Note: the PDK is modified. The flow below ran on ASAP7 with modified .lib files, in which the cells' delays, pin capacitances and power were randomly rescaled. The results are therefore not those of the original ASAP7. The other PDK files (.lef, .gds, wire RC) are unchanged.

File: src/rtl/buffer_pkg.sv
// Shared types and default sizing for the multichannel buffer write side.
package buffer_pkg;

    localparam int PTR_WIDTH_DEF    = 10;
    localparam int DATA_WIDTH_DEF   = 64;
    localparam int NUM_CHANNELS_DEF = 8;
    localparam int FL_RD_LAT_DEF    = 1;

    // Pointers held locally in front of the free list.
    localparam int PREFETCH_DEPTH   = 2;

    typedef logic [PTR_WIDTH_DEF-1:0] ptr_t;

    // Descriptor handed to the per-channel queue stage.
    typedef struct packed {
        ptr_t ptr;
        logic last;
    } desc_t;

    typedef enum logic [0:0] {
        WAIT_INIT = 1'b0,
        RUN       = 1'b1
    } alloc_state_e;

endpackage

File: src/rtl/buffer_write_alloc_ptr_prefetch.sv
// Two-entry free-pointer prefetch: tracks pops in flight through the free-list
// read pipeline, stores returned pointers in arrival order and presents the
// oldest one. A pointer arriving in the same cycle it is needed bypasses the
// storage, which keeps one allocation per cycle for both read latencies.
module ptr_prefetch
    import buffer_pkg::*;
#(
    parameter int PTR_WIDTH = PTR_WIDTH_DEF,
    parameter int FL_RD_LAT = FL_RD_LAT_DEF
) (
    input  logic                 clk,
    input  logic                 rstn,
    input  logic                 run,
    input  logic                 pop,
    input  logic                 fl_empty,
    input  logic [PTR_WIDTH-1:0] fl_rd_dout,
    output logic                 fl_rd_req,
    output logic                 avail,
    output logic [PTR_WIDTH-1:0] head,
    output logic                 busy
);

    logic [FL_RD_LAT-1:0] vld_sr;
    logic                 capture;
    logic [1:0]           occ;
    logic [1:0]           occ_mid;
    logic [1:0]           occ_n;
    logic [1:0]           inf;
    logic                 pop_stored;
    logic                 store;
    logic [PTR_WIDTH-1:0] entry   [PREFETCH_DEPTH];
    logic [PTR_WIDTH-1:0] entry_n [PREFETCH_DEPTH];

    // The oldest request's pointer is on fl_rd_dout when its valid bit leaves the pipe.
    assign capture = vld_sr[FL_RD_LAT-1];

    // Count requests whose pointer has not been captured yet.
    always_comb begin
        // NOTE: every variable written in a combinational block gets a value first, otherwise a latch is inferred.
        inf = '0;
        for (int i = 0; i < FL_RD_LAT; i++) begin
            inf = inf + {1'b0, vld_sr[i]};
        end
    end

    // Pop the free list while stored + in-flight pointers, net of this cycle's use, leave room.
    assign fl_rd_req = run & ~fl_empty &
                       (({1'b0, occ} + {1'b0, inf}) < (3'(PREFETCH_DEPTH) + {2'b0, pop}));

    assign avail = (occ != 2'd0) | capture;
    assign head  = (occ != 2'd0) ? entry[0] : fl_rd_dout;
    assign busy  = (occ != 2'd0) | (inf != 2'd0);

    // Next storage contents: drop the head on a stored pop, append an arrival behind the survivors.
    always_comb begin
        pop_stored = pop & (occ != 2'd0);
        store      = capture & ~(pop & (occ == 2'd0));
        occ_mid    = occ - {1'b0, pop_stored};
        entry_n    = entry;
        if (pop_stored) begin
            entry_n[0] = entry[1];
        end
        if (store) begin
            entry_n[occ_mid[0]] = fl_rd_dout;
        end
        occ_n = occ_mid + {1'b0, store};
    end

    // In-flight valid pipeline, one stage per cycle of free-list read latency.
    if (FL_RD_LAT == 1) begin : g_lat1
        always_ff @(posedge clk) begin
            // NOTE: state registers use non-blocking assignments so every flop samples pre-edge values.
            if (!rstn) vld_sr <= '0;
            else       vld_sr <= fl_rd_req;
        end
    end else begin : g_latn
        always_ff @(posedge clk) begin
            if (!rstn) vld_sr <= '0;
            else       vld_sr <= {vld_sr[FL_RD_LAT-2:0], fl_rd_req};
        end
    end

    // Occupancy register; reset discards everything held or in flight.
    always_ff @(posedge clk) begin
        if (!rstn) occ <= 2'd0;
        else       occ <= occ_n;
    end

    // Pointer storage.
    always_ff @(posedge clk) begin
        // NOTE: pointer storage is not reset; occupancy says which entries are meaningful.
        entry <= entry_n;
    end

endmodule

File: src/rtl/buffer_write_alloc.sv
// Write-side allocator: waits for the free list to initialise, accepts input
// beats while a free pointer is available and the target queue has room, and
// issues the cell write and queue descriptor together one cycle later.
module buffer_write_alloc
    import buffer_pkg::*;
#(
    parameter int PTR_WIDTH    = PTR_WIDTH_DEF,
    parameter int DATA_WIDTH   = DATA_WIDTH_DEF,
    parameter int NUM_CHANNELS = NUM_CHANNELS_DEF,
    parameter int FL_RD_LAT    = FL_RD_LAT_DEF
) (
    input  logic                            clk,
    input  logic                            rstn,
    input  logic                            s_valid,
    output logic                            s_ready,
    input  logic [DATA_WIDTH-1:0]           s_data,
    input  logic                            s_last,
    input  logic [$clog2(NUM_CHANNELS)-1:0] s_chan,
    output logic                            fl_rd_req,
    input  logic [PTR_WIDTH-1:0]            fl_rd_dout,
    input  logic                            fl_empty,
    input  logic                            fl_init_done,
    output logic                            mem_we,
    output logic [PTR_WIDTH-1:0]            mem_waddr,
    output logic [DATA_WIDTH-1:0]           mem_wdata,
    output logic                            q_push,
    output logic [$clog2(NUM_CHANNELS)-1:0] q_chan,
    output logic [PTR_WIDTH-1:0]            q_ptr,
    output logic                            q_last,
    input  logic [NUM_CHANNELS-1:0]         q_afull,
    output logic                            busy
);

    alloc_state_e         state;
    alloc_state_e         state_n;
    logic                 run;
    logic                 avail;
    logic                 accept;
    logic [PTR_WIDTH-1:0] head;

    // State register; only reset returns the allocator to WAIT_INIT.
    always_ff @(posedge clk) begin
        if (!rstn) state <= WAIT_INIT;
        else       state <= state_n;
    end

    // Next state: leave WAIT_INIT once the free list reports it is initialised.
    always_comb begin
        state_n = state;
        case (state)
            WAIT_INIT: if (fl_init_done) state_n = RUN;
            RUN:       state_n = RUN;
            default:   state_n = WAIT_INIT;
        endcase
    end

    assign run = (state == RUN);

    // A beat is taken only with a pointer in hand and room in its own queue.
    assign s_ready = run & avail & ~q_afull[s_chan];
    assign accept  = s_valid & s_ready;

    ptr_prefetch #(
        .PTR_WIDTH (PTR_WIDTH),
        .FL_RD_LAT (FL_RD_LAT)
    ) u_prefetch (
        .clk        (clk),
        .rstn       (rstn),
        .run        (run),
        .pop        (accept),
        .fl_empty   (fl_empty),
        .fl_rd_dout (fl_rd_dout),
        .fl_rd_req  (fl_rd_req),
        .avail      (avail),
        .head       (head),
        .busy       (busy)
    );

    // Output stage: cell write and descriptor push leave together, one cycle after accept.
    always_ff @(posedge clk) begin
        if (!rstn) begin
            mem_we    <= 1'b0;
            q_push    <= 1'b0;
            mem_waddr <= '0;
            mem_wdata <= '0;
            q_chan    <= '0;
            q_ptr     <= '0;
            q_last    <= 1'b0;
        end else begin
            mem_we <= accept;
            q_push <= accept;
            if (accept) begin
                mem_waddr <= head;
                mem_wdata <= s_data;
                q_chan    <= s_chan;
                q_ptr     <= head;
                q_last    <= s_last;
            end
        end
    end

    // The free list must stay initialised for as long as the allocator runs.
    a_init_held: assert property (@(posedge clk) disable iff (!rstn) (state == RUN) |-> fl_init_done);

endmodule
File: config.mk
export PLATFORM = asap7
export DESIGN_NAME = buffer_write_alloc
export DESIGN_NICKNAME = d
export VERILOG_FILES = /design/src/rtl/buffer_pkg.sv /design/src/rtl/buffer_write_alloc_ptr_prefetch.sv /design/src/rtl/buffer_write_alloc.sv
export SDC_FILE = /design/constraint.sdc
export NUM_CORES = 1
export LEC_CHECK = 0
export ABC_CLOCK_PERIOD_IN_PS = 890
export BUFFER_PORTS_ARGS = -buffer_cell BUFx2_ASAP7_75t_R
export CORE_MARGIN = 1
export CORE_UTILIZATION = 53
export CORNER = WC
export CTS_CLUSTER_DIAMETER = 50
export DETAILED_ROUTE_END_ITERATION = 7
export GPL_TIMING_DRIVEN = 0
export HOLD_SLACK_MARGIN = 6.0
export PLACE_DENSITY = 0.82
export SLEW_MARGIN = 20
export SYNTH_ARGS = -nofsm -noshare
export SYNTH_HDL_FRONTEND = slang
export SYNTH_HIERARCHICAL = 1
export SYNTH_MINIMUM_KEEP_SIZE = 0
export SYNTH_SLANG_ARGS = --single-unit
export TNS_END_PERCENT = 30
export WC_NLDM_LIB_FILES = /design/modified/asap7sc7p5t_AO_RVT_SS_nldm_211120.lib /design/modified/asap7sc7p5t_INVBUF_RVT_SS_nldm_220122.lib /design/modified/asap7sc7p5t_OA_RVT_SS_nldm_211120.lib /design/modified/asap7sc7p5t_SIMPLE_RVT_SS_nldm_211120.lib /design/modified/asap7sc7p5t_SEQ_RVT_SS_nldm_220123.lib
File: constraint.sdc
# times in ps, capacitances in fF
create_clock -name clk -period 890 [get_ports clk]
set_clock_uncertainty 5 [all_clocks]
set_input_delay 44.5 -clock clk [delete_from_list [all_inputs] [get_ports clk]]
set_output_delay 44.5 -clock clk [all_outputs]
set_load 1 [all_outputs]
File: asap7_excerpts/config.mk
# From asap7/config.mk (excerpt)
# A value set with ?= is a default, which the design's own settings replace.
export DONT_USE_CELLS          = *x1p*_ASAP7* *xp*_ASAP7*
export DONT_USE_CELLS          += SDF* ICG*
export IO_PLACER_H             ?= M4
export IO_PLACER_V             ?= M5
export PLACE_DENSITY ?= 0.60
export MIN_ROUTING_LAYER       ?= M2
export MIN_CLK_ROUTING_LAYER   ?= M4
export MAX_ROUTING_LAYER       ?= M7
File: asap7_excerpts/tech.lef
# From asap7/lef/asap7_tech_1x_201209.lef (excerpt)
LAYER M2
  TYPE ROUTING ;
  DIRECTION HORIZONTAL ;
  WIDTH 0.018 ;
  PITCH 0.045 0.036 ;
END M2
LAYER M3
  TYPE ROUTING ;
  DIRECTION VERTICAL ;
  PITCH 0.036 ;
  WIDTH 0.018 ;
END M3
LAYER M4
  TYPE ROUTING ;
  DIRECTION HORIZONTAL ;
  PITCH 0.048 ;
  WIDTH 0.024 ;
END M4
LAYER M5
  TYPE ROUTING ;
  DIRECTION VERTICAL ;
  PITCH 0.048 ;
  WIDTH 0.024 ;
END M5
LAYER M6
  TYPE ROUTING ;
  DIRECTION HORIZONTAL ;
  PITCH 0.064 ;
  WIDTH 0.032 ;
END M6
LAYER M7
  TYPE ROUTING ;
  DIRECTION VERTICAL ;
  PITCH 0.064 ;
  WIDTH 0.032 ;
  TYPE ROUTING ;
  DIRECTION VERTICAL ;
END M7
# From asap7/lef/asap7sc7p5t_28_R_1x_220121a.lef (excerpt)
SITE asap7sc7p5t
  CLASS CORE ;
  SIZE 0.054 BY 0.270 ;
END asap7sc7p5t
File: asap7_excerpts/setRC.tcl
# From asap7/setRC.tcl (excerpt)
# Resistance in kohm and capacitance in fF, per um of wire. Final timing uses extracted values instead.
set_layer_rc -layer M2 -resistance 4.62311E-02 -capacitance 1.84542E-01
set_layer_rc -layer M3 -resistance 3.63251E-02 -capacitance 1.53955E-01
set_layer_rc -layer M4 -resistance 2.03083E-02 -capacitance 1.89434E-01
set_layer_rc -layer M5 -resistance 1.93005E-02 -capacitance 1.71593E-01
set_layer_rc -layer M6 -resistance 1.18619E-02 -capacitance 1.76146E-01
set_layer_rc -layer M7 -resistance 1.25311E-02 -capacitance 1.47030E-01
set_wire_rc -signal -resistance 3.23151E-02 -capacitance 1.73323E-01
set_wire_rc -clock -resistance 5.13971E-02 -capacitance 1.44549E-01
File: asap7_excerpts/modified/cells.lib
/* Modified .lib (not the original ASAP7 values) */
/* Excerpt of the modified library that the flow read. Cells: for some kinds of gate, the type with
   the most instances after synthesis (run 1). It also covers part of the worst setup path after
   layout (run 1). Delay tables are given for some arcs of that path, cut to the rows and columns
   near its slews and loads. Where several tables fit an arc's edges, the slowest sets its delay;
   tables that set no delay on this path are left out. The other tables are samples, cut to their
   first index points. All files have the units and conditions of the first. Other cells, attributes
   and tables are omitted. */
/* /design/modified/asap7sc7p5t_AO_RVT_SS_nldm_211120.lib (modified) */
library (asap7sc7p5t_AO_RVT_SS_nldm_211120) {
  delay_model : table_lookup;
  capacitive_load_unit (1,ff);
  leakage_power_unit : "1pW";
  time_unit : "1ps";
  voltage_unit : "1V";
  nom_voltage : 0.63;
  lu_table_template (delay_template_7x7_x1) {
    variable_1 : input_net_transition;
    variable_2 : total_output_net_capacitance;
  }
  power_lut_template (power_template_7x7_x1) {
    variable_1 : input_transition_time;
    variable_2 : total_output_net_capacitance;
  }
  cell (AO22x1_ASAP7_75t_R) {
    area : 0.13122;
    pin (Y) {
      direction : output;
      function : "(A1 * A2) + (B1 * B2)";
      timing () {
        related_pin : "A2";
        timing_sense : positive_unate;
        timing_type : combinational;
        when : "(A1 * !B1 * B2)";
        cell_rise (delay_template_7x7_x1) {
          index_1 ("10, 20, 40");
          index_2 ("1.44, 2.88");
          values ( \
            "58.1462, 73.4704", \
            "63.1102, 78.4285", \
            "73.005, 88.309" \
          );
        }
      }
    }
    pin (A1) {
      direction : input;
      capacitance : 0.385631;
      rise_capacitance : 0.385631;
      fall_capacitance : 0.384079;
    }
    pin (A2) {
      direction : input;
      capacitance : 0.422554;
      rise_capacitance : 0.419917;
      fall_capacitance : 0.422554;
    }
    pin (B1) {
      direction : input;
      capacitance : 0.410489;
      rise_capacitance : 0.410489;
      fall_capacitance : 0.405179;
    }
    pin (B2) {
      direction : input;
      capacitance : 0.438873;
      rise_capacitance : 0.438873;
      fall_capacitance : 0.43867;
    }
  }
  cell (AOI211x1_ASAP7_75t_R) {
    area : 0.17496;
    leakage_power () {
      value : 1193.67;
    }
    pin (Y) {
      direction : output;
      function : "(!A1 * !B * !C) + (!A2 * !B * !C)";
      internal_power () {
        related_pin : "C";
        when : "(!A1 * !A2 * !B)";
        rise_power (power_template_7x7_x1) {
          index_1 ("5, 10");
          index_2 ("0.72, 1.44");
          values ( \
            "0.126224, 0.127576", \
            "0.123595, 0.125104" \
          );
        }
      }
    }
    pin (A1) {
      direction : input;
      capacitance : 0.844411;
      rise_capacitance : 0.841529;
      fall_capacitance : 0.844411;
    }
    pin (A2) {
      direction : input;
      capacitance : 0.935577;
      rise_capacitance : 0.925031;
      fall_capacitance : 0.935577;
    }
    pin (B) {
      direction : input;
      capacitance : 0.910329;
      rise_capacitance : 0.900634;
      fall_capacitance : 0.910329;
    }
    pin (C) {
      direction : input;
      capacitance : 1.00389;
      rise_capacitance : 1.00389;
      fall_capacitance : 1.00073;
    }
  }
}
/* /design/modified/asap7sc7p5t_INVBUF_RVT_SS_nldm_220122.lib (modified) */
library (asap7sc7p5t_INVBUF_RVT_SS_nldm_211120) {
  lu_table_template (delay_template_7x7_x1) {
    variable_1 : input_net_transition;
    variable_2 : total_output_net_capacitance;
  }
  cell (BUFx10_ASAP7_75t_R) {
    area : 0.20412;
    pin (Y) {
      direction : output;
      function : "A";
      timing () {
        related_pin : "A";
        timing_sense : positive_unate;
        timing_type : combinational;
        cell_fall (delay_template_7x7_x1) {
          index_1 ("20, 40");
          index_2 ("23.04, 46.08");
          values ( \
            "52.8538, 66.3158", \
            "61.0031, 74.3619" \
          );
        }
      }
    }
    pin (A) {
      direction : input;
      capacitance : 1.61793;
      rise_capacitance : 1.61793;
      fall_capacitance : 1.61761;
    }
  }
  cell (BUFx2_ASAP7_75t_R) {
    area : 0.0729;
    leakage_power () {
      value : 1037.25;
    }
    pin (Y) {
      direction : output;
      function : "A";
    }
    pin (A) {
      direction : input;
      capacitance : 0.72936;
      rise_capacitance : 0.72936;
      fall_capacitance : 0.72918;
    }
  }
  cell (INVx1_ASAP7_75t_R) {
    area : 0.04374;
    leakage_power () {
      value : 346.507;
    }
    pin (Y) {
      direction : output;
      function : "!A";
    }
    pin (A) {
      direction : input;
      capacitance : 0.561403;
      rise_capacitance : 0.561403;
      fall_capacitance : 0.560769;
    }
  }
  cell (INVx5_ASAP7_75t_R) {
    area : 0.10206;
    pin (Y) {
      direction : output;
      function : "!A";
      timing () {
        related_pin : "A";
        timing_sense : negative_unate;
        timing_type : combinational;
        cell_rise (delay_template_7x7_x1) {
          index_1 ("40, 80, 160");
          index_2 ("11.52, 23.04, 46.08");
          values ( \
            "35.727, 51.925, 84.2381", \
            "48.2171, 68.2725, 100.916", \
            "64.6865, 92.8131, 133.304" \
          );
        }
      }
    }
    pin (A) {
      direction : input;
      capacitance : 2.61686;
      rise_capacitance : 2.61686;
      fall_capacitance : 2.61409;
    }
  }
}
/* /design/modified/asap7sc7p5t_OA_RVT_SS_nldm_211120.lib (modified) */
library (asap7sc7p5t_OA_RVT_SS_nldm_211120) {
  lu_table_template (delay_template_7x7_x1) {
    variable_1 : input_net_transition;
    variable_2 : total_output_net_capacitance;
  }
  power_lut_template (power_template_7x7_x1) {
    variable_1 : input_transition_time;
    variable_2 : total_output_net_capacitance;
  }
  cell (OA211x2_ASAP7_75t_R) {
    area : 0.11664;
    leakage_power () {
      value : 2199.83;
    }
    pin (Y) {
      direction : output;
      function : "(A1 * B * C) + (A2 * B * C)";
      timing () {
        related_pin : "A1";
        timing_sense : positive_unate;
        timing_type : combinational;
        cell_rise (delay_template_7x7_x1) {
          index_1 ("5, 10");
          index_2 ("1.44, 2.88, 5.76");
          values ( \
            "46.5357, 54.5608, 67.9943", \
            "48.2423, 56.2478, 69.6975" \
          );
        }
      }
      internal_power () {
        related_pin : "C";
        when : "(!A1 * A2 * B)";
        rise_power (power_template_7x7_x1) {
          index_1 ("5, 10, 20");
          index_2 ("1.44, 2.88");
          values ( \
            "0.147088, 0.150943", \
            "0.146397, 0.150262", \
            "0.145179, 0.149351" \
          );
        }
      }
    }
    pin (A1) {
      direction : input;
      capacitance : 0.61995;
      rise_capacitance : 0.616574;
      fall_capacitance : 0.61995;
    }
    pin (A2) {
      direction : input;
      capacitance : 0.659522;
      rise_capacitance : 0.659522;
      fall_capacitance : 0.658906;
    }
    pin (B) {
      direction : input;
      capacitance : 0.499971;
      rise_capacitance : 0.499971;
      fall_capacitance : 0.493111;
    }
    pin (C) {
      direction : input;
      capacitance : 0.513964;
      rise_capacitance : 0.513964;
      fall_capacitance : 0.504529;
    }
  }
}
/* /design/modified/asap7sc7p5t_SIMPLE_RVT_SS_nldm_211120.lib (modified) */
library (asap7sc7p5t_SIMPLE_RVT_SS_nldm_211120) {
  lu_table_template (delay_template_7x7_x1) {
    variable_1 : input_net_transition;
    variable_2 : total_output_net_capacitance;
  }
  cell (AND2x2_ASAP7_75t_R) {
    area : 0.08748;
    leakage_power () {
      value : 2032.61;
    }
    pin (Y) {
      direction : output;
      function : "(A * B)";
    }
    pin (A) {
      direction : input;
      capacitance : 0.57727;
      rise_capacitance : 0.57727;
      fall_capacitance : 0.563929;
    }
    pin (B) {
      direction : input;
      capacitance : 0.632601;
      rise_capacitance : 0.631956;
      fall_capacitance : 0.632601;
    }
  }
  cell (AND3x1_ASAP7_75t_R) {
    area : 0.08748;
    pin (Y) {
      direction : output;
      function : "(A * B * C)";
      timing () {
        related_pin : "C";
        timing_sense : positive_unate;
        timing_type : combinational;
        cell_rise (delay_template_7x7_x1) {
          index_1 ("40, 80");
          index_2 ("1.44, 2.88, 5.76");
          values ( \
            "52.3106, 63.6565, 84.7251", \
            "59.2731, 70.9231, 92.2149" \
          );
        }
      }
    }
    pin (A) {
      direction : input;
      capacitance : 0.707782;
      rise_capacitance : 0.705689;
      fall_capacitance : 0.707782;
    }
    pin (B) {
      direction : input;
      capacitance : 0.659362;
      rise_capacitance : 0.659362;
      fall_capacitance : 0.647559;
    }
    pin (C) {
      direction : input;
      capacitance : 0.658342;
      rise_capacitance : 0.658342;
      fall_capacitance : 0.64426;
    }
  }
  cell (NAND2x1_ASAP7_75t_R) {
    area : 0.08748;
    leakage_power () {
      value : 724.129;
    }
    pin (Y) {
      direction : output;
      function : "(!A) + (!B)";
    }
    pin (A) {
      direction : input;
      capacitance : 0.961895;
      rise_capacitance : 0.961895;
      fall_capacitance : 0.928117;
    }
    pin (B) {
      direction : input;
      capacitance : 0.961422;
      rise_capacitance : 0.961326;
      fall_capacitance : 0.961422;
    }
  }
  cell (NAND3x2_ASAP7_75t_R) {
    area : 0.2916;
    pin (Y) {
      direction : output;
      function : "(!A) + (!B) + (!C)";
      timing () {
        related_pin : "B";
        timing_sense : negative_unate;
        timing_type : combinational;
        cell_fall (delay_template_7x7_x1) {
          index_1 ("40, 80, 160");
          index_2 ("5.76, 11.52, 23.04");
          values ( \
            "36.325, 51.1712, 80.2656", \
            "45.3012, 62.4765, 92.0636", \
            "57.2068, 79.4746, 114.647" \
          );
        }
      }
    }
    pin (A) {
      direction : input;
      capacitance : 2.56593;
      rise_capacitance : 2.56276;
      fall_capacitance : 2.56593;
    }
    pin (B) {
      direction : input;
      capacitance : 2.50564;
      rise_capacitance : 2.50564;
      fall_capacitance : 2.4152;
    }
    pin (C) {
      direction : input;
      capacitance : 2.29452;
      rise_capacitance : 2.29452;
      fall_capacitance : 2.18767;
    }
  }
  cell (NOR2x1_ASAP7_75t_R) {
    area : 0.08748;
    leakage_power () {
      value : 797.993;
    }
    pin (Y) {
      direction : output;
      function : "(!A * !B)";
      timing () {
        related_pin : "A";
        timing_sense : negative_unate;
        timing_type : combinational;
        cell_rise (delay_template_7x7_x1) {
          index_1 ("5, 10");
          index_2 ("0.72, 1.44, 2.88");
          values ( \
            "22.451, 29.9376, 44.7475", \
            "25.0786, 32.6209, 47.4916" \
          );
        }
      }
    }
    pin (A) {
      direction : input;
      capacitance : 1.02482;
      rise_capacitance : 0.99527;
      fall_capacitance : 1.02482;
    }
    pin (B) {
      direction : input;
      capacitance : 1.04166;
      rise_capacitance : 1.04166;
      fall_capacitance : 1.03978;
    }
  }
  cell (OR2x2_ASAP7_75t_R) {
    area : 0.08748;
    pin (Y) {
      direction : output;
      function : "(A) + (B)";
      timing () {
        related_pin : "B";
        timing_sense : positive_unate;
        timing_type : combinational;
        cell_rise (delay_template_7x7_x1) {
          index_1 ("40, 80, 160");
          index_2 ("1.44, 2.88");
          values ( \
            "45.4074, 51.7901", \
            "58.0434, 64.6986", \
            "75.7867, 82.8004" \
          );
        }
      }
    }
    pin (A) {
      direction : input;
      capacitance : 0.463573;
      rise_capacitance : 0.45535;
      fall_capacitance : 0.463573;
    }
    pin (B) {
      direction : input;
      capacitance : 0.477085;
      rise_capacitance : 0.477085;
      fall_capacitance : 0.476099;
    }
  }
  cell (OR3x1_ASAP7_75t_R) {
    area : 0.08748;
    leakage_power () {
      value : 901.305;
    }
    pin (Y) {
      direction : output;
      function : "(A) + (B) + (C)";
    }
    pin (A) {
      direction : input;
      capacitance : 0.538195;
      rise_capacitance : 0.538195;
      fall_capacitance : 0.53747;
    }
    pin (B) {
      direction : input;
      capacitance : 0.500685;
      rise_capacitance : 0.494223;
      fall_capacitance : 0.500685;
    }
    pin (C) {
      direction : input;
      capacitance : 0.501196;
      rise_capacitance : 0.49244;
      fall_capacitance : 0.501196;
    }
  }
  cell (XOR2x1_ASAP7_75t_R) {
    area : 0.17496;
    leakage_power () {
      value : 1824.3;
    }
    pin (Y) {
      direction : output;
      function : "(A * !B) + (!A * B)";
      timing () {
        related_pin : "A";
        timing_sense : positive_unate;
        timing_type : combinational;
        when : "!B";
        cell_rise (delay_template_7x7_x1) {
          index_1 ("5, 10");
          index_2 ("0.72, 1.44");
          values ( \
            "35.4242, 42.603", \
            "37.9911, 45.1667" \
          );
        }
      }
    }
    pin (A) {
      direction : input;
      capacitance : 1.94246;
      rise_capacitance : 1.94246;
      fall_capacitance : 1.91995;
    }
    pin (B) {
      direction : input;
      capacitance : 1.95307;
      rise_capacitance : 1.95307;
      fall_capacitance : 1.88904;
    }
  }
}
/* /design/modified/asap7sc7p5t_SEQ_RVT_SS_nldm_220123.lib (modified) */
library (asap7sc7p5t_SEQ_RVT_SS_nldm_220123) {
  lu_table_template (delay_template_7x7) {
    variable_1 : input_net_transition;
    variable_2 : total_output_net_capacitance;
  }
  power_lut_template (passive_power_template_7x1) {
    variable_1 : input_transition_time;
  }
  cell (DFFHQNx1_ASAP7_75t_R) {
    area : 0.2916;
    leakage_power () {
      value : 1574.12;
    }
    pin (QN) {
      direction : output;
      function : "IQN";
      timing () {
        related_pin : "CLK";
        timing_sense : non_unate;
        timing_type : rising_edge;
        cell_fall (delay_template_7x7) {
          index_1 ("40, 80, 160");
          index_2 ("2.88, 5.76");
          values ( \
            "108.746, 128.946", \
            "120.009, 140.206", \
            "135.823, 156.021" \
          );
        }
      }
    }
    pin (CLK) {
      direction : input;
      capacitance : 0.540432;
      rise_capacitance : 0.540346;
      fall_capacitance : 0.540432;
      internal_power () {
        when : "(!D * !QN)";
        fall_power (passive_power_template_7x1) {
          index_1 ("5, 10, 20");
          values ( \
            "0.361042, 0.359359, 0.356082" \
          );
        }
      }
    }
    pin (D) {
      direction : input;
      capacitance : 0.634918;
      rise_capacitance : 0.634918;
      fall_capacitance : 0.627575;
    }
    ff (IQN,IQNN) {
      clocked_on : "CLK";
      next_state : "!D";
    }
  }
}
The following results are with the modified .lib, not the original.
-- Yosys cells after proc, flatten, opt, wreduce, memory -nomap -nowiden
Cells that the tools add are included.
- register bits after elaboration: 103
- word-level logic and storage cells: 45
- bits in latches: 0
- RAM bits: 0
- input port bits: 91
- memory bits (read-only): 0
- memories: 0
- output and inout port bits: 93
- bitwise operators: 14
- magnitude comparators: 4
- muxes and demuxes: 10
- $mul: 0
- equal/unequal tests: 0
- add/sub/neg operators: 4
- shifts and indexed selects: 0
- div/mod/pow operators: 0
- reductions and logical operators: 3
- operators with widths (cell ; count):
    10-bit two-way mux ; 3
    20-bit bitwise mux ; 1
    20-bit two-way mux ; 1
    10-bit demux with 1-bit select ; 1
    1-bit bitwise AND ; 8
    3-bit by 4-bit < comparator with 1-bit output (second input constant) ; 1
    1-bit NOT ; 4
    2-bit by 1-bit adder with 3-bit output ; 1
    2-bit by 1-bit adder with 3-bit output (first input constant) ; 1
    1-bit binary-select mux with 3-bit select ; 1
    3-bit < comparator ; 1
    2-bit by 1-bit adder with 2-bit output ; 1
    2-bit >= comparator (second input constant) ; 1
    2-bit logical NOT ; 1
    2-bit by 1-bit < comparator with 1-bit output (second input constant) ; 1
    1-bit two-way mux ; 2
    1-bit NOT with 2-bit output ; 1
    1-bit case mux with 2 select lines ; 1
    2-bit nonzero test ; 1
    2-bit by 1-bit subtractor with 2-bit output ; 1
    1-bit logical AND ; 1
    1-bit bitwise OR ; 1

-- Longest topological paths before layout
Gate-level depths: netlist (run 1).
- depth after elaboration: 14
- depth in mapped cells: 12
- gate-level depth less buffers: 9

-- By module
Netlist (run 1), hierarchy kept.
- by module, submodules not included (module ; sequential area each (um^2) ; instances ; cells an instance ; area each (um^2)):
    buffer_write_alloc ; 23.328 ; 1 ; 467 ; 60.245
    ptr_prefetch ; 6.707 ; 1 ; 133 ; 16.957

-- Least setup slack after synthesis (run 1)
No wires, ideal clock.
- path kind: reg2reg
- start point: register u_prefetch.occ[0]
- end point: register u_prefetch/entry[10] (netlist name)
- stages on the path, launching flop included: 13
- library setup time: 31.6 ps
- data required time: 853.4 ps
- buffers on the path: 3
- setup slack: 99.7 ps
- data arrival time: 753.6 ps
- period minus slack after synthesis: 790.3 ps
- cell sequence: DFFHQNx1 AND2x2 BUFx2 NAND2x1 NAND3x1 AO21x2 BUFx10 INVx3 XOR2x1 AND2x4 BUFx12f AOI21x1 AO32x1
- longest elaborated chain between the ends: 14
- elaborated cells between the ends (all ways): 20
- classes of those cells: 1 x add/sub; 2 x order compare; 5 x mux; 9 x bitwise; 3 x reduce/logical
- RTL lines (element ; line ; source):
    from (decl) ; buffer_write_alloc_ptr_prefetch.sv:25 ; logic [1:0] occ;
    from (signal assigned) ; buffer_write_alloc_ptr_prefetch.sv:86 ; else occ <= occ_n;
    2-bit nonzero test * ; buffer_write_alloc_ptr_prefetch.sv:50 ; assign avail = (occ != 2'd0) | capture;
    1-bit bitwise OR * ; buffer_write_alloc_ptr_prefetch.sv:50 ;
    named net avail ; buffer_write_alloc.sv:37 ; logic avail;
    1-bit bitwise AND * (2 in a row) ; buffer_write_alloc.sv:60 ; assign s_ready = run & avail & ~q_afull[s_chan];
    1-bit bitwise AND * ; buffer_write_alloc.sv:61 ; assign accept = s_valid & s_ready;
    named net accept ; buffer_write_alloc.sv:38 ; logic accept;
    1-bit bitwise AND ; buffer_write_alloc_ptr_prefetch.sv:56 ; pop_stored = pop & (occ != 2'd0);
    2-bit by 1-bit subtractor with 2-bit output ; buffer_write_alloc_ptr_prefetch.sv:58 ; occ_mid = occ - {1'b0, pop_stored};
    1-bit NOT with 2-bit output (not written as such) ; buffer_write_alloc_ptr_prefetch.sv:64 ; entry_n[occ_mid[0]] = fl_rd_dout;
    2-bit >= comparator (not written as such) / 2-bit by 1-bit < comparator with 1-bit output (equally long branches) ; buffer_write_alloc_ptr_prefetch.sv:64 ;
    1-bit logical AND (not written as such) ; buffer_write_alloc_ptr_prefetch.sv:64 ;
    10-bit two-way mux (not written as such) ; buffer_write_alloc_ptr_prefetch.sv:64 ;
    10-bit demux with 1-bit select ; buffer_write_alloc_ptr_prefetch.sv:64 ;
    20-bit bitwise mux ; buffer_write_alloc_ptr_prefetch.sv:64 ;
    20-bit two-way mux * ; buffer_write_alloc_ptr_prefetch.sv:63 ; if (store) begin
    to (signal assigned) ; buffer_write_alloc_ptr_prefetch.sv:92 ; entry <= entry_n;
    to (decl) ; buffer_write_alloc_ptr_prefetch.sv:31 ; logic [PTR_WIDTH-1:0] entry [PREFETCH_DEPTH];
The timed path passes the listed nets; every way through them passes the cells marked *.
A chain may end at the register's enable or synchronous reset.

-- Final worst setup path (run 1)
- start point: register u_prefetch.vld_sr (netlist: u_prefetch/capture)
- end point: output port fl_rd_req
- longest elaborated chain between the ends: 7
- elaborated cells between the ends (all ways): 8
- classes of those cells: 2 x add/sub; 1 x order compare; 5 x bitwise
- RTL lines (element ; line ; source):
    from (decl) ; buffer_write_alloc_ptr_prefetch.sv:23 ; logic [FL_RD_LAT-1:0] vld_sr;
    from (signal assigned) ; buffer_write_alloc_ptr_prefetch.sv:74 ; else vld_sr <= fl_rd_req;
    1-bit bitwise OR ; buffer_write_alloc_ptr_prefetch.sv:50 ;
    named net avail ; buffer_write_alloc.sv:37 ;
    1-bit bitwise AND (2 in a row) ; buffer_write_alloc.sv:60 ;
    1-bit bitwise AND ; buffer_write_alloc.sv:61 ;
    named net accept ; buffer_write_alloc.sv:38 ;
    2-bit by 1-bit adder with 3-bit output ; buffer_write_alloc_ptr_prefetch.sv:48 ; (({1'b0, occ} + {1'b0, inf}) < (3'(PREFETCH_DEPTH) + {2'b0, pop}));
    3-bit < comparator ; buffer_write_alloc_ptr_prefetch.sv:48 ;
    1-bit bitwise AND ; buffer_write_alloc_ptr_prefetch.sv:47 ; assign fl_rd_req = run & ~fl_empty &
    to (decl) ; buffer_write_alloc.sv:19 ; output logic fl_rd_req,
The timed path passes the listed nets, and every way through them passes these cells.

-- Use of the excerpt's cells after synthesis (run 1)
- instances and area (cell type ; count ; total area (um^2)):
    INVx1 ; 170 ; 7.436
    DFFHQNx1 ; 103 ; 30.035
    OA211x2 ; 81 ; 9.448
    AOI211x1 ; 73 ; 12.772
    BUFx2 ; 48 ; 3.499
    NAND2x1 ; 15 ; 1.312
    NOR2x1 ; 12 ; 1.050
    OR3x1 ; 11 ; 0.962
    AND2x2 ; 10 ; 0.875
    AND3x1 ; 2 ; 0.175
    BUFx10 ; 1 ; 0.204
    XOR2x1 ; 1 ; 0.175
    AO22x1 ; 1 ; 0.131
    OR2x2 ; 1 ; 0.087
    types not in the excerpt (13) ; 71 ; 9.040
    all cells ; 600 ; 77.201

-- Worst setup path after layout (run 1), arc by arc
Loads are pin plus wire capacitance. Wire resistance can move a delay away from a plain table lookup.
- path kind: reg2out
- launch clock arrival: 113.2 ps
- arc by arc (cell type ; timing arc ; edge in and out ; wire delay to the input (ps) ; input transition (ps) ; load capacitance (fF) ; cell delay (ps)):
    DFFHQNx1 ; CLK -> QN ; rise -> fall ; 0.0 ; 52.0 ; 4.12 ; 120.5
    BUFx2 ; A -> Y ; fall -> fall ; 0.7 ; 73.4 ; 8.87 ; 74.2
    NAND2x2 ; B -> Y ; fall -> rise ; 0.4 ; 59.1 ; 4.11 ; 45.7
    NAND3x2 ; B -> Y ; rise -> fall ; 0.4 ; 62.1 ; 5.92 ; 41.0
    AO21x2 ; B -> Y ; fall -> fall ; 1.9 ; 60.4 ; 2.62 ; 84.4
    BUFx10 ; A -> Y ; fall -> fall ; 0.3 ; 39.3 ; 24.38 ; 59.3
    INVx5 ; A -> Y ; fall -> rise ; 3.2 ; 43.1 ; 11.93 ; 36.8
    OR2x2 ; B -> Y ; rise -> rise ; 1.1 ; 48.5 ; 2.07 ; 50.9
    AO22x1 ; A2 -> Y ; rise -> rise ; 0.2 ; 26.9 ; 1.49 ; 67.0
    AND3x1 ; C -> Y ; rise -> rise ; 0.1 ; 46.0 ; 1.68 ; 55.2
    BUFx2 ; A -> Y ; rise -> rise ; 0.1 ; 39.0 ; 1.18 ; 37.9
- data arrival time: 794.5 ps
- data required time: 840.5 ps
- setup slack: 46.0 ps

The following results are with the modified .lib, not the original.
==> results of run 1 <==
==> where the power goes <==
part | internal, W | total (W) | leakage (nW) | switching (W)
combinational | 0.0000174 | 0.0000398 | 757 | 0.0000217
sequential | 0.0000941 | 0.0000994 | 136 | 0.00000515
clock | 0.0000167 | 0.0000569 | 12.9 | 0.0000401
total | 0.000128 | 0.000196 | 906 | 0.0000670
==> metrics by stage <==
step                      setup WS, ps    util  cell area, um2  hold slack (ps)
after floorplan                  99.73       -           77.20            44.37
after global placement           27.55  0.6508           93.11            92.58
after detailed placement         22.40  0.6508           93.11            93.82
after CTS                        10.18  0.7043           100.8            7.479
after global routing             11.70  0.7060           101.0            6.160
final                            45.97  0.7060           101.0            11.49
==> how the worst max path moves through the flow <==
| stage | from | to | slack, ps | cells past startpoint |
|---|---|---|---|---|
| floorplan | u_prefetch/occ[0] | u_prefetch/entry[10] | 100 | 12 |
| global placement | u_prefetch/occ[0] | u_prefetch/entry[14] | 28 | 12 |
| detailed placement | u_prefetch/occ[0] | u_prefetch/entry[16] | 22 | 12 |
| CTS | u_prefetch/occ[1] | fl_rd_req | 10 | 11 |
| global route | u_prefetch/capture | fl_rd_req | 12 | 10 |
| finish | u_prefetch/capture | fl_rd_req | 46 | 10 |
==> tightest hold or removal path, cell delays in order <==
cell and delay [ps]:
BUFx2 25, BUFx2 32, AO32x1 56
==> cell usage in the layout, fill, tap and decap left out, drive strengths merged, types with 2 or more instances in the layout <==
cell and n:
AO211 4, BUF 336, AND2 12, NAND2 16, AOI211 73, OA211 81
AOI21 14, OA21 13, OR3 11, AND3 2, AO21 15, AO32 10
NOR2 13, DFFHQN 103, INV 176
==> kinds of logic after synthesis <==
group                  count (synthesis)  share of synthesized area
AND/OR/NAND/NOR                       56                    0.06742
buffers and inverters                229                     0.1690
XOR/XNOR                               1                   0.002266
flip-flops                           103                     0.3890
AO/OA/AOI/OAI                        211                     0.3722
==> final cells by class <==
class / instances / area [um2] / area share
multi-input cells: 268 / 34.31 / 0.3397
flip-flops and latches: 103 / 30.03 / 0.2974
repair buffers: 269 / 19.61 / 0.1942
inverters: 171 / 7.538 / 0.07464
plain buffers: 57 / 5.468 / 0.05414
well taps: 88 / 2.566 / 0.02541
clock buffers: 10 / 1.123 / 0.01112
clock inverters: 5 / 0.3499 / 0.003465
==> routing by layer <==
layer	wire length [um]	up-vias	global-route usage
M1	-	2532	-
M2	666	3388	0.2491
M3	847	439	0.2206
M4	203	101	0.03521
M5	83	0	0.03759
M6	0	0	0
M7	0	-	0
==> cell usage after synthesis, drive strengths merged <==
| cell | count |
|---|---|
| AO211 | 4 |
| OA211 | 81 |
| DFFHQN | 103 |
| AO22 | 1 |
| NAND2 | 16 |
| XOR2 | 1 |
| AO32 | 10 |
| AOI211 | 73 |
| OR2 | 1 |
| NAND3 | 1 |
| INV | 171 |
| AND2 | 12 |
| AND3 | 2 |
| OR3 | 11 |
| OA21 | 13 |
| AOI21 | 14 |
| BUF | 58 |
| NOR2 | 13 |
| AO21 | 15 |
==> repair_timing <==
action | 4_1_cts | 5_1_grt
endpoints found under the setup margin | 1 | 1
pin swaps | 0 | 1
setup buffers | 2 | 3
gates cloned | 0 | 0
hold buffers | 80 | 1
gates resized for setup | 3 | 1
endpoints found under the hold margin | 79 | 1
==> registers in the layout (all words and copies together), names as in the netlist <==
register / cells
u_prefetch/occ: 2
mem_waddr: 10
mem_wdata: 64
q_push: 1
run: 1
q_chan: 3
q_last: 1
u_prefetch/entry: 20
u_prefetch/capture: 1
==> impl_results.md, run 1 <==
- CP cell instances: BUFx2 -> NAND2x2 -> NAND3x2 -> AO21x2 -> BUFx10 -> INVx5 -> OR2x2 -> AO22x1 -> AND3x1 -> BUFx2
- Syn_area_per_cell: ~0.13 um2
- R2R Path End: u_prefetch/entry[3]
- Reg-to-reg setup timing slack: 133 ps
- Crit start category: flop
- Clock net sink count: 103
- Routability cong.: around 0.6
- Hold Path Stages: 3
- Rel. slew slack: 0.4579
- CP peak stage delay: 120 ps
- Clock latency on the worst-skew pair: approximately 110 ps
- Syn nets: 691
- Total Power: just under 0.0002 W
- Vias after detailed routing: around 6500
- Synth warnings: 33
- Pwr dens: 1941 nW/um2
- Clock slew at reported path FFs: between 50 and 60 ps
- FF+latch count, synth: roughly 100
- Reg-to-Reg Start: u_prefetch/capture
- Synth cell types: 27
- Outcome: completed
- WL final: roughly 1.8 mm
- Syn Inst Count: 600
- Synth top area share: 0.3890
- Tmin final: around 840 ps
- VDD IR max: just over 0.0008 V
- Worst path most repeated cell: BUFx2
- Synth top area cells: DFFHQNx1 (39%), AOI211x1 (17%), OA211x2 (12%), INVx1 (9.6%), BUFx2 (4.5%)
- DR iter-0 viols: about 190
- TritonCTS clock tree: done
- Initial Util: 0.5396
- WP buf/inv: 4
- Post-DR vias/cell: roughly 6.7
- DR WL/cell: 1.855 um
- Root buffer cell: BUFx4
- Detail Route Antenna Nets: 0
- IO Port Bufs: 183
- Hold Crit Class: input port to flop
- RSZ-0062 raised after global routing: false
- Max Fclk: 1.185 GHz
- CP Capture Type: output port
- Required time of the critical path: between 800 and 900 ps
- CP arrival: about 800 ps
- CTS buffer count: 9
- DR DRC count: 0
- Sequential element share of the synthesized area: 0.3890
- Core Rows: 44
- Final setup fails: 0
- Layout area overhead: 30.82%
- Placed insts: 871
- DIE AREA: ~200 um2
- Endpoints failing hold: 0
- Die span in x: approximately 14 um
- Worst-path fanout max: 11
- Share of cells above drive strength 1: 0.5176
- Fin nets: 970
- Pleak: a little over 900 nW
- Grt ovf: 0
- # IOs: roughly 180
- Fillcell total: approximately 640
- Worst hold start: fl_rd_dout[0]
- Final worst path period share: 0.9484
- Finished Layout Cells: approximately 970
- First drt pass iteration count: 4
- Tot GR Track Use: 0.1112
- DP HPWL: between 1 and 1.5 mm
- Die H: 14.07 um
- Worst-margin pin slew: 173.5 ps
- Vias in the first global route: ~6300
- Cell taking the most area after synthesis: DFFHQNx1
- Global-route wire length before repair: just under 3 mm
- Max Slew Vio Count: 0
- H-tree Lvls: 3
- Antenna Cells: 0
- Top delay family on crit path: buffers and inverters
- WHS Endpoint: u_prefetch/entry[10]
- Max-Cap Viols: 0
- Worst-case clock buffer depth: 2
- Setup CP Type: flop to output port
- Critical Path Slowest Stage Cell: DFFHQNx1
- Mapped Area: between 70 and 80 um2
- Setup TNS: 0 ps
- Pin count of the biggest net entering global routing: 16
- Core Footprint: between 100 and 150 um2
- R2R depth: 11
Note: power is estimated with default switching activity, not from simulation.
==> inputs of run 2 (changes only) <==
CELL_PAD_IN_SITES_DETAIL_PLACEMENT = 1   (was not set)
CELL_PAD_IN_SITES_GLOBAL_PLACEMENT = 2   (was not set)
CORE_UTILIZATION = 33   (was 53)
PLACE_DENSITY = not set   (was 0.82)
PLACE_DENSITY_LB_ADDON = 0.1   (was not set)
The following results are with the modified .lib, not the original.
==> run 2 against run 1 <==
  * Wire length is 15% higher
  * First-iteration DRC count is 54% lower
  * Critical endpoint unchanged
  * Global-route usage is 2.6 points lower
  * Non-clock buffer count is 7 higher
==> impl_results.md, run 2 (synthesis gave the netlist of run 1 again) <==
- Vias after detailed routing: 6308 (-2.4%)
- R2R Path End: u_prefetch/entry[8]
- Outcome: completed
- Fillcell total: 1576 (+150%)
- Biggest register: mem_wdata
- Pre-CTS WS: 9.012 ps (-13.39 ps)
- Detail Route Antenna Nets: 0 (unchanged)
- CP Capture Type: output port
- Antenna Cells: 0 (unchanged)
- Reg-to-reg setup timing slack: 131 ps (about the same)
- Largest register FFs: 64 (unchanged)
- Top delay family on crit path: simple AND/OR/NAND/NOR gates
- CP cell instances: AND2x2 -> NAND2x2 -> NAND3x2 -> AO21x2 -> BUFx10 -> INVx5 -> OR2x2 -> AO22x1 -> AND3x1 -> BUFx2
- WL final: 2.077 mm (+15%)
- Core Footprint: 230.2 um2 (+61%)
- Clock slew at reported path FFs: 54 ps (+2 ps)
- Share of cells above drive strength 1: 0.5208 (+0.003209)
- Rel. slew slack: 0.4412 (-0.01672)
- CTS buffer count: 9 (unchanged)
- DR WL/cell: 2.071 um (+12%)
- Routability cong.: 0.5342 (-10%)
- R2R depth: 11 (unchanged)
- H-tree Lvls: 3 (unchanged)
- Die H: 17.30 um (+23%)
- Hold Crit Class: input port to flop
- IO Port Bufs: 183 (unchanged)
- Reg-to-Reg Start: u_prefetch/occ[1]
- Fin util: 0.4473 (-0.2587)
- Required time of the critical path: 841 ps (about the same)
- Setup CP Type: flop to output port
- Pin count of the biggest net entering global routing: 17 (+1)
- Clock latency on the worst-skew pair: 115 ps (+2 ps)
- Initial Util: 0.3353 (-0.2043)
- Post-DR vias/cell: 6.289 (-5.5%)
- CP arrival: 792 ps (-3 ps)
- Commonest non-fill, non-tap cell in the layout: BUFx2
- Critical path depth: 10 (unchanged)
- Layout area overhead: 33.41%
- Crit start category: flop
- Grt ovf: 0 (unchanged)
- Root buffer cell: BUFx4
- Worst setup slack after layout: 48.81 ps (+2.842 ps)
- WHS Endpoint: q_chan[0]
- Hold Path Stages: 4 (+1)
- DP HPWL: 1.510 mm (+15%)
- Min Hold Slack: 13.82 ps (+2.331 ps)
- Clock net sink count: 103 (unchanged)
- DIE AREA: 299.1 um2 (+51%)
- CP peak stage delay: 103 ps (-17 ps)
- Pwr dens: 2081 nW/um2 (+7.2%)
- Core Rows: 56 (+27%)
- Total Power: 0.0002143 W (+9.3%)
- Worst-path fanout max: 12 (+1)
- Max Slew Vio Count: 0 (unchanged)
- Final worst path period share: 0.9452 (-0.003193)
- Worst-case clock buffer depth: 2 (unchanged)
- RSZ-0062 raised after global routing: false
- TritonCTS clock tree: done
- Max Fclk: 1.189 GHz (+0.34%)
- WP buf/inv: 3 (-1)
- Register area: 30.03 um2 (unchanged)
- Die span in x: 17.30 um (+23%)
- M3 wire length: 1.004 mm (+19%)
- M4 WL: 121 um (-40%)
- VDD IR max: 0.0006327 V (-22%)
- Final setup fails: 0 (unchanged)
- Tot GR Track Use: 0.08504 (-0.02618)
- Worst-margin pin slew: 178.8 ps (+5.351 ps)
- Setup TNS: 0 ps (unchanged)
- Tmin final: 841.2 ps (-2.842 ps)
- Global-route wire length before repair: 3.310 mm (+14%)
- Max-Cap Viols: 0 (unchanged)
- Worst hold start: s_chan[0]
- # IOs: 184 (unchanged)
- First drt pass iteration count: 4 (unchanged)
- Pleak: 920.3 nW (+1.5%)
- DRT M2 WL: 863 um (+30%)
- Endpoints failing hold: 0 (unchanged)
- DR DRC count: 0 (unchanged)
- Multi-input logic area: 34.31 um2 (unchanged)
- Fin nets: 977 (+0.72%)
- Vias in the first global route: 6651 (+5.6%)
- Critical Path Slowest Stage Cell: DFFHQNx1
- Most frequent cells in the layout: BUFx2 (323), INVx1 (172), DFFHQNx1 (103)
- DR iter-0 viols: 88 (-54%)
- Top flop regs: mem_wdata (64), u_prefetch/entry (20), mem_waddr (10)
[run 2: cell types whose count changed in the layout (fill, tap and decap cells not counted)]
cell	before	now
BUFx24	0	2
INVx2	2	0
INVx5	2	1
INVx1	171	172
BUFx2	316	323
INVx4	1	2
[run 2: report_power, final]
| group | switching (W) | total, W | internal, W | leakage [nW] |
|---|---|---|---|---|
| clock network | 0.0000432 | 0.0000744 | 0.0000311 | 23.1 |
| logic | 0.0000223 | 0.0000407 | 0.0000176 | 761 |
| registers | 0.00000500 | 0.0000992 | 0.0000941 | 136 |
[run 2: how the worst max path moves through the flow]
stage                      start                    to  slack (ps)
3_3_place_gp   u_prefetch/occ[0]   u_prefetch/entry[7]          16
3_5_place_dp   u_prefetch/occ[0]  u_prefetch/entry[14]           9
5_1_grt        u_prefetch/occ[1]             fl_rd_req          10
4_1_cts        u_prefetch/occ[1]             fl_rd_req           6
6_report       u_prefetch/occ[1]             fl_rd_req          49
2_1_floorplan  u_prefetch/occ[0]  u_prefetch/entry[10]         100
[run 2: routing by layer]
metal  vias up  share of wire  track usage
M6           0              0            0
M4         110          0.058      0.02344
M1        2547              -            -
M2        3371           0.42       0.1873
M7           -              0            0
M5           0          0.042      0.02870
M3         280           0.48       0.1744
[run 2: timing repair]
item / 4_1_cts / 5_1_grt
setup buffers: 4 / 1
hold endpoints to repair: 84 / 2
gates resized for setup: 3 / 1
cloned: 0 / 0
endpoints found under the setup margin: 11 / 1
pin swaps: 0 / 1
hold buffers: 86 / 2
[run 2: worst register-to-register path, stage by stage, from the launching register on]
cell      delay, ps
DFFHQNx1        103
AND2x2           78
NAND2x2          53
NAND3x2          41
AO21x2           87
BUFx10           60
INVx5            41
OR2x2            52
OA21x2           57
BUFx2            66
OR3x1            50
OA21x2           42
[run 2: metrics by stage]
stage               cells  instance area, um2
detailed placement    895               93.81
global placement      895               93.81
global route         1003               103.0
finish               1003               103.0
CTS                  1001               102.8
floorplan             600               77.20
[run 2: layout make-up]
class / instances / share of cell area
multi-input combinational: 268 / 0.3331
sequential: 103 / 0.2916
timing repair buffer: 276 / 0.1954
inverter: 171 / 0.07319
buffer: 57 / 0.05309
tap: 112 / 0.03171
clock buffer: 12 / 0.01939
clock inverter: 4 / 0.002548
